$ cat src/rtl/shift_sequencer.sv
// Sequencer for a single-step registered logical shifter.
// It accepts a word, a shift amount and a direction. It issues one 1-bit
// shift per two cycles to the external shifter, then presents the result.
//
// Ports:
//   clk, reset            clock (rising edge), async active-high reset
//   in_valid/in_ready     request handshake
//   in_data/in_amt/in_dir word, shift count, direction (1 = right)
//   out_valid/out_ready   result handshake
//   out_data              final shifted word
//   sh_data/sh_dir        registered drive to the shifter
//   sh_result             shifter output, one cycle after sh_data/sh_dir
//   busy                  high whenever the sequencer is not idle
module shift_sequencer #(
    parameter int WIDTH = 8,
    parameter int CNT_W = 4
) (
    input  logic             clk,
    input  logic             reset,
    input  logic             in_valid,
    output logic             in_ready,
    input  logic [WIDTH-1:0] in_data,
    input  logic [CNT_W-1:0] in_amt,
    input  logic             in_dir,
    output logic             out_valid,
    input  logic             out_ready,
    output logic [WIDTH-1:0] out_data,
    output logic [WIDTH-1:0] sh_data,
    output logic             sh_dir,
    input  logic [WIDTH-1:0] sh_result,
    output logic             busy
);

    typedef enum logic [1:0] {
        IDLE    = 2'd0,
        ISSUE   = 2'd1,
        CAPTURE = 2'd2,
        DONE    = 2'd3
    } state_t;

    state_t           state;
    state_t           next_state;
    logic [WIDTH-1:0] work;
    logic [WIDTH-1:0] work_nxt;
    logic [CNT_W-1:0] rem;
    logic [CNT_W-1:0] rem_nxt;
    logic [WIDTH-1:0] sh_data_nxt;
    logic             sh_dir_nxt;
    logic [WIDTH-1:0] out_data_nxt;

    logic accept;
    logic amt_zero;
    logic amt_big;
    logic last_step;

    assign accept    = in_valid & in_ready;
    assign amt_zero  = (in_amt == '0);
    // Shifting by WIDTH or more clears the word, so the shifter is bypassed.
    assign amt_big   = (32'(in_amt) >= 32'(WIDTH));
    assign last_step = (rem == CNT_W'(1));

    // State and datapath registers; handshake outputs are decoded from next_state.
    always_ff @(posedge clk or posedge reset) begin
        if (reset) begin
            state     <= IDLE;
            work      <= '0;
            rem       <= '0;
            sh_data   <= '0;
            sh_dir    <= 1'b0;
            out_data  <= '0;
            in_ready  <= 1'b1;
            out_valid <= 1'b0;
            busy      <= 1'b0;
        end else begin
            state     <= next_state;
            work      <= work_nxt;
            rem       <= rem_nxt;
            sh_data   <= sh_data_nxt;
            sh_dir    <= sh_dir_nxt;
            out_data  <= out_data_nxt;
            in_ready  <= (next_state == IDLE);
            out_valid <= (next_state == DONE);
            busy      <= (next_state != IDLE);
        end
    end

    // Next-state logic.
    always_comb begin
        next_state = state;
        case (state)
            IDLE: begin
                if (accept) begin
                    next_state = (amt_zero || amt_big) ? DONE : ISSUE;
                end
            end
            ISSUE:   next_state = CAPTURE;
            CAPTURE: next_state = last_step ? DONE : ISSUE;
            DONE: begin
                if (out_ready) begin
                    next_state = IDLE;
                end
            end
            default: next_state = IDLE;
        endcase
    end

    // Datapath next values; everything holds unless updated below.
    always_comb begin
        work_nxt     = work;
        rem_nxt      = rem;
        sh_data_nxt  = sh_data;
        sh_dir_nxt   = sh_dir;
        out_data_nxt = out_data;
        case (state)
            IDLE: begin
                if (accept) begin
                    work_nxt   = amt_big ? '0 : in_data;
                    rem_nxt    = in_amt;
                    sh_dir_nxt = in_dir;
                    if (amt_zero || amt_big) begin
                        out_data_nxt = amt_big ? '0 : in_data;
                    end else begin
                        // Load sh_data so it already equals work during ISSUE.
                        sh_data_nxt = in_data;
                    end
                end
            end
            CAPTURE: begin
                work_nxt = sh_result;
                rem_nxt  = rem - CNT_W'(1);
                if (last_step) begin
                    out_data_nxt = sh_result;
                end else begin
                    sh_data_nxt = sh_result;
                end
            end
            default: begin
            end
        endcase
    end

endmodule

$ cat config.mk
export PLATFORM = asap7
export DESIGN_NAME = shift_sequencer
export DESIGN_NICKNAME = d
export VERILOG_FILES = /design/src/rtl/shift_sequencer.sv
export SDC_FILE = /design/constraint.sdc
export NUM_CORES = 1
export LEC_CHECK = 0
export BUFFER_PORTS_ARGS = -buffer_cell BUFx3_ASAP7_75t_R
export CAP_MARGIN = 20
export CORE_UTILIZATION = 53
export CORNER = BC
export DETAILED_ROUTE_END_ITERATION = 10
export PLACE_DENSITY_LB_ADDON = 0.05
export SLEW_MARGIN = 30
export SYNTH_ARGS = -nofsm -noshare
export SYNTH_HDL_FRONTEND = slang
export SYNTH_SLANG_ARGS = --single-unit
export TNS_END_PERCENT = 100
$ cat constraint.sdc
# times in ps, capacitances in fF
create_clock -name clk -period 230 [get_ports clk]
set_input_delay 34.5 -clock clk [delete_from_list [all_inputs] [get_ports clk]]
set_output_delay 34.5 -clock clk [all_outputs]
set_load 2 [all_outputs]
$ cat asap7_excerpts/config.mk
# From asap7/config.mk (excerpt)
# The design's config.mk overrides what is set with ?=.
export DONT_USE_CELLS          = *x1p*_ASAP7* *xp*_ASAP7*
export DONT_USE_CELLS          += SDF* ICG*
export IO_PLACER_H             ?= M4
export IO_PLACER_V             ?= M5
export PLACE_DENSITY ?= 0.60
export MIN_ROUTING_LAYER       ?= M2
export MIN_CLK_ROUTING_LAYER   ?= M4
export MAX_ROUTING_LAYER       ?= M7
$ cat asap7_excerpts/tech.lef
# From asap7/lef/asap7_tech_1x_201209.lef (excerpt)
LAYER M1
  TYPE ROUTING ;
  DIRECTION VERTICAL ;
  PITCH 0.036 ;
  WIDTH 0.018 ;
END M1
LAYER M2
  TYPE ROUTING ;
  DIRECTION HORIZONTAL ;
  WIDTH 0.018 ;
  PITCH 0.045 0.036 ;
END M2
LAYER M3
  TYPE ROUTING ;
  DIRECTION VERTICAL ;
  PITCH 0.036 ;
  WIDTH 0.018 ;
END M3
LAYER M4
  TYPE ROUTING ;
  DIRECTION HORIZONTAL ;
  PITCH 0.048 ;
  WIDTH 0.024 ;
END M4
LAYER M5
  TYPE ROUTING ;
  DIRECTION VERTICAL ;
  PITCH 0.048 ;
  WIDTH 0.024 ;
END M5
LAYER M6
  TYPE ROUTING ;
  DIRECTION HORIZONTAL ;
  PITCH 0.064 ;
  WIDTH 0.032 ;
END M6
LAYER M7
  TYPE ROUTING ;
  DIRECTION VERTICAL ;
  PITCH 0.064 ;
  WIDTH 0.032 ;
  TYPE ROUTING ;
  DIRECTION VERTICAL ;
END M7
# From asap7/lef/asap7sc7p5t_28_R_1x_220121a.lef (excerpt)
SITE asap7sc7p5t
  CLASS CORE ;
  SIZE 0.054 BY 0.270 ;
END asap7sc7p5t
$ cat asap7_excerpts/setRC.tcl
# From asap7/setRC.tcl (excerpt)
# Resistance in kohm and capacitance in fF, per um of wire. Final timing uses extracted values instead.
set_layer_rc -layer M2 -resistance 4.62311E-02 -capacitance 1.84542E-01
set_layer_rc -layer M3 -resistance 3.63251E-02 -capacitance 1.53955E-01
set_layer_rc -layer M4 -resistance 2.03083E-02 -capacitance 1.89434E-01
set_layer_rc -layer M5 -resistance 1.93005E-02 -capacitance 1.71593E-01
set_layer_rc -layer M6 -resistance 1.18619E-02 -capacitance 1.76146E-01
set_layer_rc -layer M7 -resistance 1.25311E-02 -capacitance 1.47030E-01
set_wire_rc -signal -resistance 3.23151E-02 -capacitance 1.73323E-01
set_wire_rc -clock -resistance 5.13971E-02 -capacitance 1.44549E-01
$ cat asap7_excerpts/cells.lib
/* Parts of the Liberty data used for synthesis and timing (excerpt, values as in the source).
   Cells: for some kinds of gate, the type with the most instances after synthesis of the first run.
   It also covers part of the worst setup path after synthesis of the first run. Some of that path's
   arcs have their delay table, with only the index points near the path's slews and loads. Units
   and nominal conditions, the same in each file, are given once. Everything else is left out. */
/* asap7/lib/NLDM/asap7sc7p5t_AO_RVT_FF_nldm_211120.lib.gz */
library (asap7sc7p5t_AO_RVT_FF_nldm_211120) {
  delay_model : table_lookup;
  capacitive_load_unit (1,ff);
  leakage_power_unit : "1pW";
  time_unit : "1ps";
  voltage_unit : "1V";
  nom_temperature : 0;
  nom_voltage : 0.77;
  operating_conditions (PVT_0P77V_0C) {
    process : 1;
    temperature : 0;
    voltage : 0.77;
  }
  lu_table_template (delay_template_7x7_x1) {
    variable_1 : input_net_transition;
    variable_2 : total_output_net_capacitance;
  }
  cell (AO21x1_ASAP7_75t_R) {
    area : 0.08748;
    leakage_power () {
      value : 82.0151;
    }
    pin (Y) {
      direction : output;
      function : "(A1 * A2) + (B)";
    }
    pin (A1) {
      direction : input;
      capacitance : 0.620008;
    }
    pin (A2) {
      direction : input;
      capacitance : 0.634173;
    }
    pin (B) {
      direction : input;
      capacitance : 0.634463;
    }
  }
  cell (AOI211x1_ASAP7_75t_R) {
    area : 0.17496;
    pin (Y) {
      direction : output;
      function : "(!A1 * !B * !C) + (!A2 * !B * !C)";
      timing () {
        related_pin : "A2";
        timing_sense : negative_unate;
        timing_type : combinational;
        cell_fall (delay_template_7x7_x1) {
          index_1 ("5, 10, 20");
          index_2 ("2.88, 5.76, 11.52");
          values ( \
            "20.5179, 32.0951, 55.1416", \
            "21.8739, 33.5663, 56.4637", \
            "24.9554, 36.5249, 59.4617" \
          );
        }
      }
    }
    pin (A1) {
      direction : input;
      capacitance : 0.91577;
    }
    pin (A2) {
      direction : input;
      capacitance : 0.997;
    }
    pin (B) {
      direction : input;
      capacitance : 0.975073;
    }
    pin (C) {
      direction : input;
      capacitance : 1.05968;
    }
  }
}
/* asap7/lib/NLDM/asap7sc7p5t_INVBUF_RVT_FF_nldm_220122.lib.gz */
library (asap7sc7p5t_INVBUF_RVT_FF_nldm_211120) {
  lu_table_template (delay_template_7x7_x1) {
    variable_1 : input_net_transition;
    variable_2 : total_output_net_capacitance;
  }
  cell (INVx1_ASAP7_75t_R) {
    area : 0.04374;
    leakage_power () {
      value : 32.6162;
    }
    pin (Y) {
      direction : output;
      function : "!A";
    }
    pin (A) {
      direction : input;
      capacitance : 0.683716;
    }
  }
  cell (INVx2_ASAP7_75t_R) {
    area : 0.05832;
    pin (Y) {
      direction : output;
      function : "!A";
      timing () {
        related_pin : "A";
        timing_sense : negative_unate;
        timing_type : combinational;
        cell_rise (delay_template_7x7_x1) {
          index_1 ("20, 40, 80");
          index_2 ("1.44, 2.88, 5.76");
          values ( \
            "8.25895, 11.2629, 15.8389", \
            "10.978, 14.9511, 21.1601", \
            "14.7425, 20.1642, 28.4331" \
          );
        }
      }
    }
    pin (A) {
      direction : input;
      capacitance : 1.32045;
    }
  }
}
/* asap7/lib/NLDM/asap7sc7p5t_OA_RVT_FF_nldm_211120.lib.gz */
library (asap7sc7p5t_OA_RVT_FF_nldm_211120) {
  lu_table_template (delay_template_7x7_x1) {
    variable_1 : input_net_transition;
    variable_2 : total_output_net_capacitance;
  }
  cell (OA21x2_ASAP7_75t_R) {
    area : 0.10206;
    leakage_power () {
      value : 118.393;
    }
    pin (Y) {
      direction : output;
      function : "(A1 * B) + (A2 * B)";
      timing () {
        related_pin : "A1";
        timing_sense : positive_unate;
        timing_type : combinational;
        cell_rise (delay_template_7x7_x1) {
          index_1 ("10, 20, 40, 80");
          index_2 ("1.44, 2.88");
          values ( \
            "17.2546, 19.8084", \
            "20.0816, 22.6091", \
            "24.225, 26.8158", \
            "29.7245, 32.3504" \
          );
        }
      }
    }
    pin (A1) {
      direction : input;
      capacitance : 0.618357;
    }
    pin (A2) {
      direction : input;
      capacitance : 0.64849;
    }
    pin (B) {
      direction : input;
      capacitance : 0.636321;
    }
  }
}
/* asap7/lib/NLDM/asap7sc7p5t_SEQ_RVT_FF_nldm_220123.lib */
library (asap7sc7p5t_SEQ_RVT_FF_nldm_220123) {
  lu_table_template (delay_template_7x7) {
    variable_1 : input_net_transition;
    variable_2 : total_output_net_capacitance;
  }
  cell (DFFASRHQNx1_ASAP7_75t_R) {
    area : 0.37908;
    leakage_power () {
      value : 190.671;
    }
    pin (QN) {
      direction : output;
      function : "IQN";
      timing () {
        related_pin : "CLK";
        timing_sense : non_unate;
        timing_type : rising_edge;
        cell_fall (delay_template_7x7) {
          index_1 ("5, 10");
          index_2 ("1.44, 2.88");
          values ( \
            "40.4407, 46.7566", \
            "41.9779, 48.2945" \
          );
        }
      }
    }
    pin (CLK) {
      direction : input;
      capacitance : 0.503152;
    }
    pin (D) {
      direction : input;
      capacitance : 0.623429;
    }
    pin (RESETN) {
      direction : input;
      capacitance : 0.802909;
    }
    pin (SETN) {
      direction : input;
      capacitance : 1.16446;
    }
    ff (IQN,IQNN) {
      clear : "!SETN";
      clocked_on : "CLK";
      next_state : "!D";
      preset : "!RESETN";
    }
  }
}
Word level (Yosys, flattened, before mapping)
Cells that the tools add are included.
Storage, ports and cells
  bits in registers: 26
  bits of input ports: 25
  output and inout port bits: 20
Cells by class
  $add $sub $neg: 1
  order comparisons: 1
  eq/ne operators: 10
  muxes and demuxes: 16
  bitwise logic cells: 1
  reduce and logical (&&, ||, !) cells: 10
Operator list (count)
  2-to-1 mux 8 bit: 7
  case mux 8 bit (2 select lines): 2
  inequality test 2 bit, second input constant: 5
  2-to-1 mux 2 bit: 4
  case mux 2 bit (4 select lines): 1
  case mux 4 bit (2 select lines): 1
  AND reduction 4 bit: 2
  == test 2 bit, second input constant: 3
  == test 4 x 1 -> 1 bit, second input constant: 1
  greater-or-equal comparator 4 bit, second input constant: 1
  zero test 2 bit: 2
  zero test 4 bit: 1
  2-to-1 mux 4 bit: 1
  AND reduction 2 bit: 2
  nonzero test 2 bit: 2
  subtractor 4 x 1 -> 4 bit, second input constant: 1
  == test 2 x 1 -> 1 bit, second input constant: 1
  AND 1 bit: 1
  logical OR 1 bit: 1

Logic depth before layout (Yosys ltp)
Gate-level depths: netlist of the first run.
  word-level depth: 6
  mapped depth: 6
  gate-level depth less buffers: 5

Least setup slack after synthesis of the first run
OpenSTA, ideal clock, no wires.
  path type: flip-flop to flip-flop
  from: reg rem[0]
  to: reg sh_data[0]
  setup time: 14.7 ps
  data arrival time: 170.9 ps
  path slack: 44.4 ps
  stages on the path, launching flop included: 6
  path through: DFFASRHQNx1 INVx2 AND4x2 AOI211x1 NAND2x2 OA21x2
On the way
  cells in the longest elaborated chain, start to end: 3
RTL lines
  start: declaration: line 45  | logic [CNT_W-1:0] rem;
  start signal: assignment: line 77  | rem <= rem_nxt;
  == test 4 x 1 -> 1 bit: line 60  | assign last_step = (rem == CNT_W'(1));
  inequality test 2 bit (no line)
  AND reduction 4 bit (no line)
  end signal: assignment: line 78  | sh_data <= sh_data_nxt;
  end: declaration: line 28  | output logic [WIDTH-1:0] sh_data,
Every way passes these cells.
A chain may end at the register's enable or synchronous reset.

Final worst setup path of the first run
  from: reg state[1]
  to: reg out_data[4]
On the way
  cells in the longest elaborated chain, start to end: 3
RTL lines
  start: declaration: line 41  | state_t state;
  start signal: assignment: line 75  | state <= next_state;
  == test 2 bit or zero test 2 bit (tied branches)
  inequality test 2 bit (no line) or nonzero test 2 bit (tied branches)
  AND reduction 4 bit (no line)
  end signal: assignment: line 80  | out_data <= out_data_nxt;
  end: declaration: line 27  | output logic [WIDTH-1:0] out_data,
Several ways; a longest one is shown, not always the timed one.

The excerpt's cells in the synthesized netlist of the first run
Instances and area
  AO21x1: count 36, area of all instances 3.149 um^2
  DFFASRHQNx1: count 26, area of all instances 9.856 um^2
  INVx1: count 26, area of all instances 1.137 um^2
  OA21x2: count 20, area of all instances 2.041 um^2
  AOI211x1: count 1, area of all instances 0.175 um^2
  INVx2: count 1, area of all instances 0.058 um^2
  types not in the excerpt (21): count 48, area of all instances 4.724 um^2
  all cells: count 158, area of all instances 21.141 um^2

Cell delays on the worst setup path before layout of the first run
OpenSTA, ideal clock, no wires.
Launch
  path type: flip-flop to flip-flop
  launch clock arrival: 0.0 ps
Arc by arc
  DFFASRHQNx1: pins CLK -> QN, transitions rise -> fall, slew at the input 0.0 ps, load 2.52 fF, cell delay 43.6 ps, arrival at the output 43.6 ps
  INVx2: pins A -> Y, transitions fall -> rise, slew at the input 24.9 ps, load 1.15 fF, cell delay 8.3 ps, arrival at the output 51.9 ps
  AND4x2: pins C -> Y, transitions rise -> rise, slew at the input 9.7 ps, load 2.19 fF, cell delay 28.4 ps, arrival at the output 80.3 ps
  AOI211x1: pins A2 -> Y, transitions rise -> fall, slew at the input 14.6 ps, load 6.93 fF, cell delay 39.6 ps, arrival at the output 119.9 ps
  NAND2x2: pins A -> Y, transitions fall -> rise, slew at the input 71.0 ps, load 4.88 fF, cell delay 29.6 ps, arrival at the output 149.5 ps
  OA21x2: pins A1 -> Y, transitions rise -> rise, slew at the input 33.6 ps, load 0.62 fF, cell delay 21.4 ps, arrival at the output 170.9 ps
At the end point
  data arrival time: 170.9 ps
  data required time: 215.3 ps
  path slack: 44.4 ps

==> results of run 1 <==
metal layers:
metal  up-vias  wire length (um)  global-route usage
M7           -                 0                   0
M2         890               145               0.155
M1         655                 -                   -
M5           0                23              0.0301
M4          27                43              0.0256
M6           0                 0                   0
M3         115               230               0.183
cells by family (layout without fill, tap and decap cells):
logic type | count (synthesis) | in the layout | synth area share
AO/OA/AOI/OAI | 65 | 65 | 0.303
buffers and inverters | 34 | 82 | 0.0814
AND/OR/NAND/NOR | 32 | 32 | 0.147
flip-flops | 26 | 26 | 0.466
other | 1 | 26 | 0.00207
sequential cells by signal (all words and copies together), names as in the netlist:
name / count
rem: 4
busy: 1
sh_dir: 1
out_valid: 1
state: 2
sh_data: 8
in_ready: 1
out_data: 8
cell usage after synthesis (2+ instances only):
cell	n	area, um2
AO21x1	36	3.15
DFFASRHQNx1	26	9.86
INVx1	26	1.14
OA21x2	20	2.04
AND3x1	10	0.875
AND2x2	6	0.525
BUFx2	6	0.437
NAND2x1	5	0.437
OR3x1	3	0.262
AOI21x1	2	0.233
NAND2x2	2	0.292
worst paths after layout:
| check | end | slack, ps | cells after the start |
|---|---|---|---|
| setup / recovery | out_data[4] | 23 | 5 |
| setup reg to reg | out_data[4] | 23 | 5 |
| hold / removal | sh_dir | 7 | 2 |
| min in group clk | rem[2] | 8 | 3 |
| hold reg to reg | rem[2] | 47 | 1 |
| max in group asynchronous | out_data[2] | 166 | 3 |
through the flow:
step           utilization  power, mW
4_1_cts              0.717       1.23
6_report             0.717       1.23
3_5_place_dp         0.705       1.15
3_3_place_gp         0.705       1.14
5_1_grt              0.717       1.27
2_1_floorplan            -      0.972
area by class of cell:
cell class	instances	area share
tie	26	0.0408
timing repair buffer	50	0.156
multi-input combinational	97	0.341
clock buffer	4	0.0141
inverter	28	0.0460
tap	46	0.0481
sequential	26	0.353
cell usage in the layout, fill, tap and decap left out, types with 2 or more instances in the layout:
cell,count
INVx1,26
AO21x1,36
AND2x2,6
BUFx2,4
DFFASRHQNx1,26
NAND2x2,2
OA21x2,20
BUFx3,49
OR3x1,3
AND3x1,10
AOI21x1,2
TIEHIx1,26
NAND2x1,5
power groups by stage:
| stage | Sequential [mW] | Clock (mW) | Combinational (mW) |
|---|---|---|---|
| finish | 0.360 | 0.0878 | 0.783 |
| global route | 0.364 | 0.0937 | 0.813 |
| CTS | 0.360 | 0.0894 | 0.784 |
| detailed placement | 0.366 | 0 | 0.781 |
| global placement | 0.365 | 0 | 0.772 |
| floorplan | 0.356 | 0 | 0.616 |
==> impl_metrics.tcl, run 1 <==
set metrics [dict create \
    yosysSeqAreaShare 0.466 \
    r2r_start "state[1]" \
    start_util 0.543 \
    yosysWarnings 1 \
    setup-tns-final_ps 0 \
    netlist_instances 158 \
    critPathBufInv 2 \
    numCtsBuffers 3 \
    die_w_um 8.32 \
    netlist_area_um2 21.1 \
    antenna_left 0 \
    report.final.slew_viol_count 0 \
    gp_congestion 0.506 \
    grt_pass1_wl_um 702 \
    skew_ps 4.17 \
    grt.total_usage 0.0813 \
    peakVddDrop_v 0.0116 \
    setup_slack_ps 22.7 \
    via_per_inst 6.09 \
    synthArstFlopShare 1.00 \
    grt_max_degree 15 \
    io_buffer_count 44 \
    power_frac_clock 0.071 \
    path_cells "INVx4, BUFx3, OR3x1, NAND2x2, OA21x2" \
    leakage_nw 13.6 \
    critPathMaxStageDelay_ps 68 \
    grt_overflow 0 \
    synth_cell_types 27 \
    p_seq_frac 0.292 \
    routed_wl_um 443 \
    finalSetupViolations 0 \
    ys_ff_latch 26 \
    min_path_type "input port to async pin" \
    crit_start "state[1]" \
    cp-start-kind "register" \
    clkTransAtPathRegs_ps 33 \
    swShare 0.381 \
    path_class "register to register" \
    place_ws_ps 31.4 \
    synthFlopType "DFFASRHQNx1" \
    dpl.hpwl_um 365 \
    die-height_um 8.32 \
    pwr_density_cell_nw_per_um2 44100 \
    syn_area_per_cell_um2 0.134 \
    placed_area_um2 27.4 \
    worst_ep_arrival_time_ps 231 \
    power_frac_comb 0.636 \
    drive_gt1_frac 0.385 \
    layout_min_cycle_time_ps 207 \
    clk_latency_ps 37 \
    cts_hold_buf 1 \
    seq_area_um2 9.86 \
    syn_to_final_growth_pct 31.9 \
    min_period_over_period 0.901 \
    clk_path_buf_depth 2 \
    hold_viol_final 0 \
    worst_pin_slew_ps 82.2 \
    cts.sinks 26 \
    required_ps 254 \
    dieArea_um2 69.1 \
    rsz0062_at_grt "false" \
    nNetsFinal 257 \
    num_rows 23 \
    maxClockFrequency_ghz 4.82 \
    whs_ps 7.35 \
    cts_resized 0 \
    core_um2 38.9 \
    path_max_fanout 11 \
    internal-power_mw 0.761 \
    cp-end-kind "register" \
    io_pins 45 \
    drtIter0Drc 26 \
    p_sw_mw 0.469 \
    fin_cells 277 \
    vias 1687 \
    cts_tree "built" \
    antenna_cells 0 \
    status "finished clean" \
    drv_cap 0 \
    fillerInstances 223 \
    cts_setup_buffers 0 \
    cts_max_level 1 \
    slew_headroom 0.743 \
    dpl.cell_count 272 \
    avgRoutedWirePerCell_um 1.60 \
    post-route-drc-count 0 \
    cpMaxStageDelayCell "DFFASRHQNx1" \
    grt_pass1_vias 1597 \
    firstDrtPassIters 4 \
    final_area_um2 27.9 \
    cpLargestDelayFamily "flip-flops" \
    multi_input_area_um2 9.52 \
    clock_tree.root_cell "BUFx2" \
]
Note: power is estimated with default switching activity, not from simulation.
==> inputs of run 2 (changes only) <==
--- a/config.mk
+++ b/config.mk
@@ -10,6 +10,7 @@
 export CORE_UTILIZATION = 53
 export CORNER = BC
 export DETAILED_ROUTE_END_ITERATION = 10
+export GPL_TIMING_DRIVEN = 0
 export PLACE_DENSITY_LB_ADDON = 0.05
 export SLEW_MARGIN = 30
 export SYNTH_ARGS = -nofsm -noshare
==> impl_metrics.tcl, run 2 (synthesized netlist as in run 1, its figures left out) <==
set metrics [dict create \
    status "finished clean" \
    dr_wl_m4_um 39 \
    required_ps 256 \
    cts_max_level 1 \
    path_max_fanout 9 \
    numCtsBuffers 3 \
    gp_congestion 0.513 \
    num_rows 23 \
    setup_slack_ps 21.7 \
    clk_path_buf_depth 2 \
    dpl.hpwl_um 354 \
    seq_area_um2 9.86 \
    die_w_um 8.32 \
    avgRoutedWirePerCell_um 1.60 \
    antenna_cells 0 \
    drive_gt1_frac 0.388 \
    cts_hold_buf 1 \
    vias 1709 \
    clock_tree.root_cell "BUFx2" \
    io_pins 45 \
    firstDrtPassIters 2 \
    wl_m3_um 217 \
    leakage_nw 13.5 \
    place_ws_ps 29.5 \
    multi_input_area_um2 9.52 \
    clkTransAtPathRegs_ps 33 \
    cts.sinks 26 \
    rsz0062_at_grt "false" \
    die-height_um 8.32 \
    routed_wl_um 446 \
    worst_pin_slew_ps 162 \
    worst_ep_arrival_time_ps 234 \
    routedLengthm2_um 158 \
    io_buffer_count 44 \
    core_um2 38.9 \
    r2r_start "rem[2]" \
    cp-end-kind "register" \
    min_period_over_period 0.906 \
    grt_max_degree 27 \
    top_regs "out_data (8), sh_data (8), rem (4)" \
    finalSetupViolations 0 \
    drv_cap 0 \
    report.final.slew_viol_count 0 \
    cts_setup_buffers 0 \
    grt_pass1_wl_um 710 \
    placed_area_um2 27.4 \
    fillerInstances 216 \
    peakVddDrop_v 0.0110 \
    min_path_type "input port to register" \
    grt_pass1_vias 1656 \
    regToRegSetupSlack_ps 22 \
    mostFrequentLayoutCells "44 x BUFx3, 36 x AO21x1, 26 x INVx1, 26 x DFFASRHQNx1, 26 x TIEHIx1" \
    clk_latency_ps 39 \
    cp-endpoint "sh_data[6]" \
    setup-tns-final_ps 0 \
    path_class "register to register" \
    start_util 0.543 \
    layout_min_cycle_time_ps 208 \
    via_per_inst 6.15 \
    grt.total_usage 0.0808 \
    antenna_left 0 \
    rr_worst_depth 4 \
    nNetsFinal 258 \
    post-route-drc-count 0 \
    crit_start "rem[2]" \
    cts_resized 0 \
    syn_to_final_growth_pct 31.4 \
    maxClockFrequency_ghz 4.80 \
    final_area_um2 27.8 \
    cts_tree "built" \
    dieArea_um2 69.1 \
    drtIter0Drc 32 \
    final_common_cell "BUFx3" \
    skew_ps 4.41 \
    grt_overflow 0 \
    pwr_density_cell_nw_per_um2 43800 \
    cp-start-kind "register" \
    slew_headroom 0.495 \
    r2r_end "sh_data[6]" \
    hold_viol_final 0 \
]
[run 2: worst min path at each step]
stage                    from  endpoint  depth (start not counted)
finish              in_amt[2]    rem[2]                          3
global placement    out_ready  state[0]                          2
CTS                 in_amt[2]    rem[2]                          3
global route        in_amt[2]    rem[2]                          3
floorplan           out_ready  state[0]                          1
detailed placement  out_ready  state[0]                          2
[run 2: through the flow]
step	hold WS, ps	std cells	power [mW]	util
floorplan	31.2	183	0.972	-
global placement	43.5	273	1.14	0.705
detailed placement	43.4	273	1.15	0.705
CTS	6.19	278	1.22	0.714
global route	5.72	278	1.26	0.714
finish	6.63	278	1.22	0.714
[run 2: routing by layer]
layer  vias to the layer above  GRT usage  share of wire
M7                           -          0              0
M6                           0          0              0
M5                           0     0.0372          0.067
M4                          29     0.0232          0.087
M3                         111      0.169           0.49
M2                         912      0.165           0.35
M1                         657          -              -
[run 2: critical path, cell delays in order, from the launching register on]
cell and delay, ps:
DFFASRHQNx1 58, AND4x2 35, AOI211x1 44, NAND2x2 34, OA21x2 23
[run 2: layout make-up]
class                   instances  share of cell area
plain buffers                   6              0.0157
clock buffers                   3             0.00787
clock inverters                 1             0.00262
inverters                      28              0.0462
multi-input cells              97               0.343
flip-flops and latches         26               0.355
well taps                      46              0.0483
tie cells                      26              0.0409
repair buffers                 45               0.141
[run 2: power by group]
part	switching [mW]	total (mW)	internal, mW	leakage [nW]
clock network	0.0541	0.0747	0.0206	0.179
registers	0.0455	0.355	0.309	3.10
logic	0.377	0.787	0.411	10.3
total	0.476	1.22	0.741	13.5
==> inputs of run 3 (changes only) <==
--- a/config.mk
+++ b/config.mk
@@ -7,7 +7,9 @@
 export LEC_CHECK = 0
 export BUFFER_PORTS_ARGS = -buffer_cell BUFx3_ASAP7_75t_R
 export CAP_MARGIN = 20
-export CORE_UTILIZATION = 53
+export CELL_PAD_IN_SITES_DETAIL_PLACEMENT = 1
+export CELL_PAD_IN_SITES_GLOBAL_PLACEMENT = 1
+export CORE_UTILIZATION = 41
 export CORNER = BC
 export DETAILED_ROUTE_END_ITERATION = 10
 export GPL_TIMING_DRIVEN = 0
==> impl_metrics.tcl, run 3 (synthesized netlist as in run 1, its figures left out) <==
set metrics [dict create \
    dieArea_um2 84.3 \
    pwr_density_cell_nw_per_um2 44000 \
    vias 1699 \
    peakVddDrop_v 0.00684 \
    gp_congestion 0.527 \
    cts_max_level 1 \
    min_period_over_period 0.909 \
    core_um2 50.0 \
    cts_hold_buf 1 \
    clock_tree.root_cell "BUFx2" \
    path_max_fanout 9 \
    drv_cap 0 \
    slew_headroom 0.477 \
    required_ps 255 \
    cp-end-kind "register" \
    hold_start "in_amt[2]" \
    via_per_inst 5.98 \
    top_regs "out_data (8), sh_data (8), rem (4)" \
    grt_overflow 0 \
    dpl.hpwl_um 385 \
    finalPower_mw 1.23 \
    finalSetupViolations 0 \
    crit_start "rem[2]" \
    critPathMaxStageDelay_ps 58 \
    path_class "register to register" \
    avgRoutedWirePerCell_um 1.74 \
    drtIter0Drc 27 \
    mostFrequentLayoutCells "44 x BUFx3, 36 x AO21x1, 26 x INVx1, 26 x DFFASRHQNx1, 26 x TIEHIx1" \
    grt.total_usage 0.0726 \
    cts_setup_buffers 0 \
    r2r_start "rem[2]" \
    drive_gt1_frac 0.388 \
    grt_pass1_vias 1696 \
    grt_max_degree 27 \
    worst_pin_slew_ps 167 \
    cts_tree "built" \
    cts.sinks 26 \
    nNetsFinal 258 \
    hold_viol_final 0 \
    die-height_um 9.18 \
    clk_path_buf_depth 2 \
    numCtsBuffers 3 \
    grt_pass1_wl_um 790 \
    layout_min_cycle_time_ps 209 \
    num_rows 26 \
    antenna_cells 0 \
    setup-tns-final_ps 0 \
    antenna_left 0 \
    min_path_type "input port to register" \
    report.final.slew_viol_count 0 \
    die_w_um 9.18 \
    maxClockFrequency_ghz 4.79 \
    status "finished clean" \
    firstDrtPassIters 2 \
    clk_latency_ps 38 \
    cp-start-kind "register" \
    routed_wl_um 493 \
    cts_resized 0 \
    io_buffer_count 44 \
    worst_ep_arrival_time_ps 234 \
    cpMaxStageDelayCell "DFFASRHQNx1" \
    io_pins 45 \
    post-route-drc-count 0 \
    skew_ps 3.55 \
    path_cells "AND4x2, AOI211x1, NAND2x2, OA21x2" \
    final_common_cell "BUFx3" \
    syn_to_final_growth_pct 32.8 \
    rsz0062_at_grt "false" \
    clkTransAtPathRegs_ps 32 \
    start_util 0.422 \
    leakage_nw 13.6 \
]
## run 3: worst max-delay path, delay by kind of cell, from the launching register on
family	cells	cell delay, ps
flops	1	58
simple gates	2	70
compound gates	2	68
## run 3: power breakdown
| part | internal, mW | switching (mW) |
|---|---|---|
| clock network | 0.0376 | 0.0525 |
| logic | 0.411 | 0.378 |
| registers | 0.309 | 0.0462 |
## run 3: area by class of cell
cell class,instances,area [um2]
Buffer,6,0.437
Tap cell,52,1.52
Tie cell,26,1.14
Clock buffer,4,0.394
Sequential cell,26,9.86
Inverter,28,1.28
Timing Repair Buffer,45,3.92
Multi-Input combinational cell,97,9.52
Fill cell,405,22.0
## run 3: per-stage QoR
step | setup slack (ps) | hold WS (ps) | utilization | area, um2 | cells
2_1_floorplan | 44.4 | 31.2 | - | 22.2 | 183
3_3_place_gp | 29.2 | 43.4 | 0.552 | 27.6 | 279
4_1_cts | 21.6 | 5.66 | 0.561 | 28.1 | 284
3_5_place_dp | 26.4 | 43.6 | 0.552 | 27.6 | 279
6_report | 21.0 | 6.13 | 0.561 | 28.1 | 284
5_1_grt | 13.0 | 5.41 | 0.561 | 28.1 | 284
## run 3: worst paths after layout
| kind | end | slack, ps | cells past startpoint |
|---|---|---|---|
| setup / recovery | sh_data[5] | 21 | 4 |
| hold / removal | rem[2] | 6 | 3 |
| setup reg to reg | sh_data[5] | 21 | 4 |
| hold reg to reg | rem[2] | 47 | 1 |
| max in group asynchronous | in_ready | 140 | 2 |
| min in group asynchronous | sh_dir | 34 | 2 |
## run 3: metal layers
layer	up-vias	wire length (um)	GRT usage
M1	657	-	-
M2	926	181	0.151
M3	84	258	0.155
M4	32	28	0.0168
M5	0	25	0.0285
M6	0	0	0
M7	-	0	0
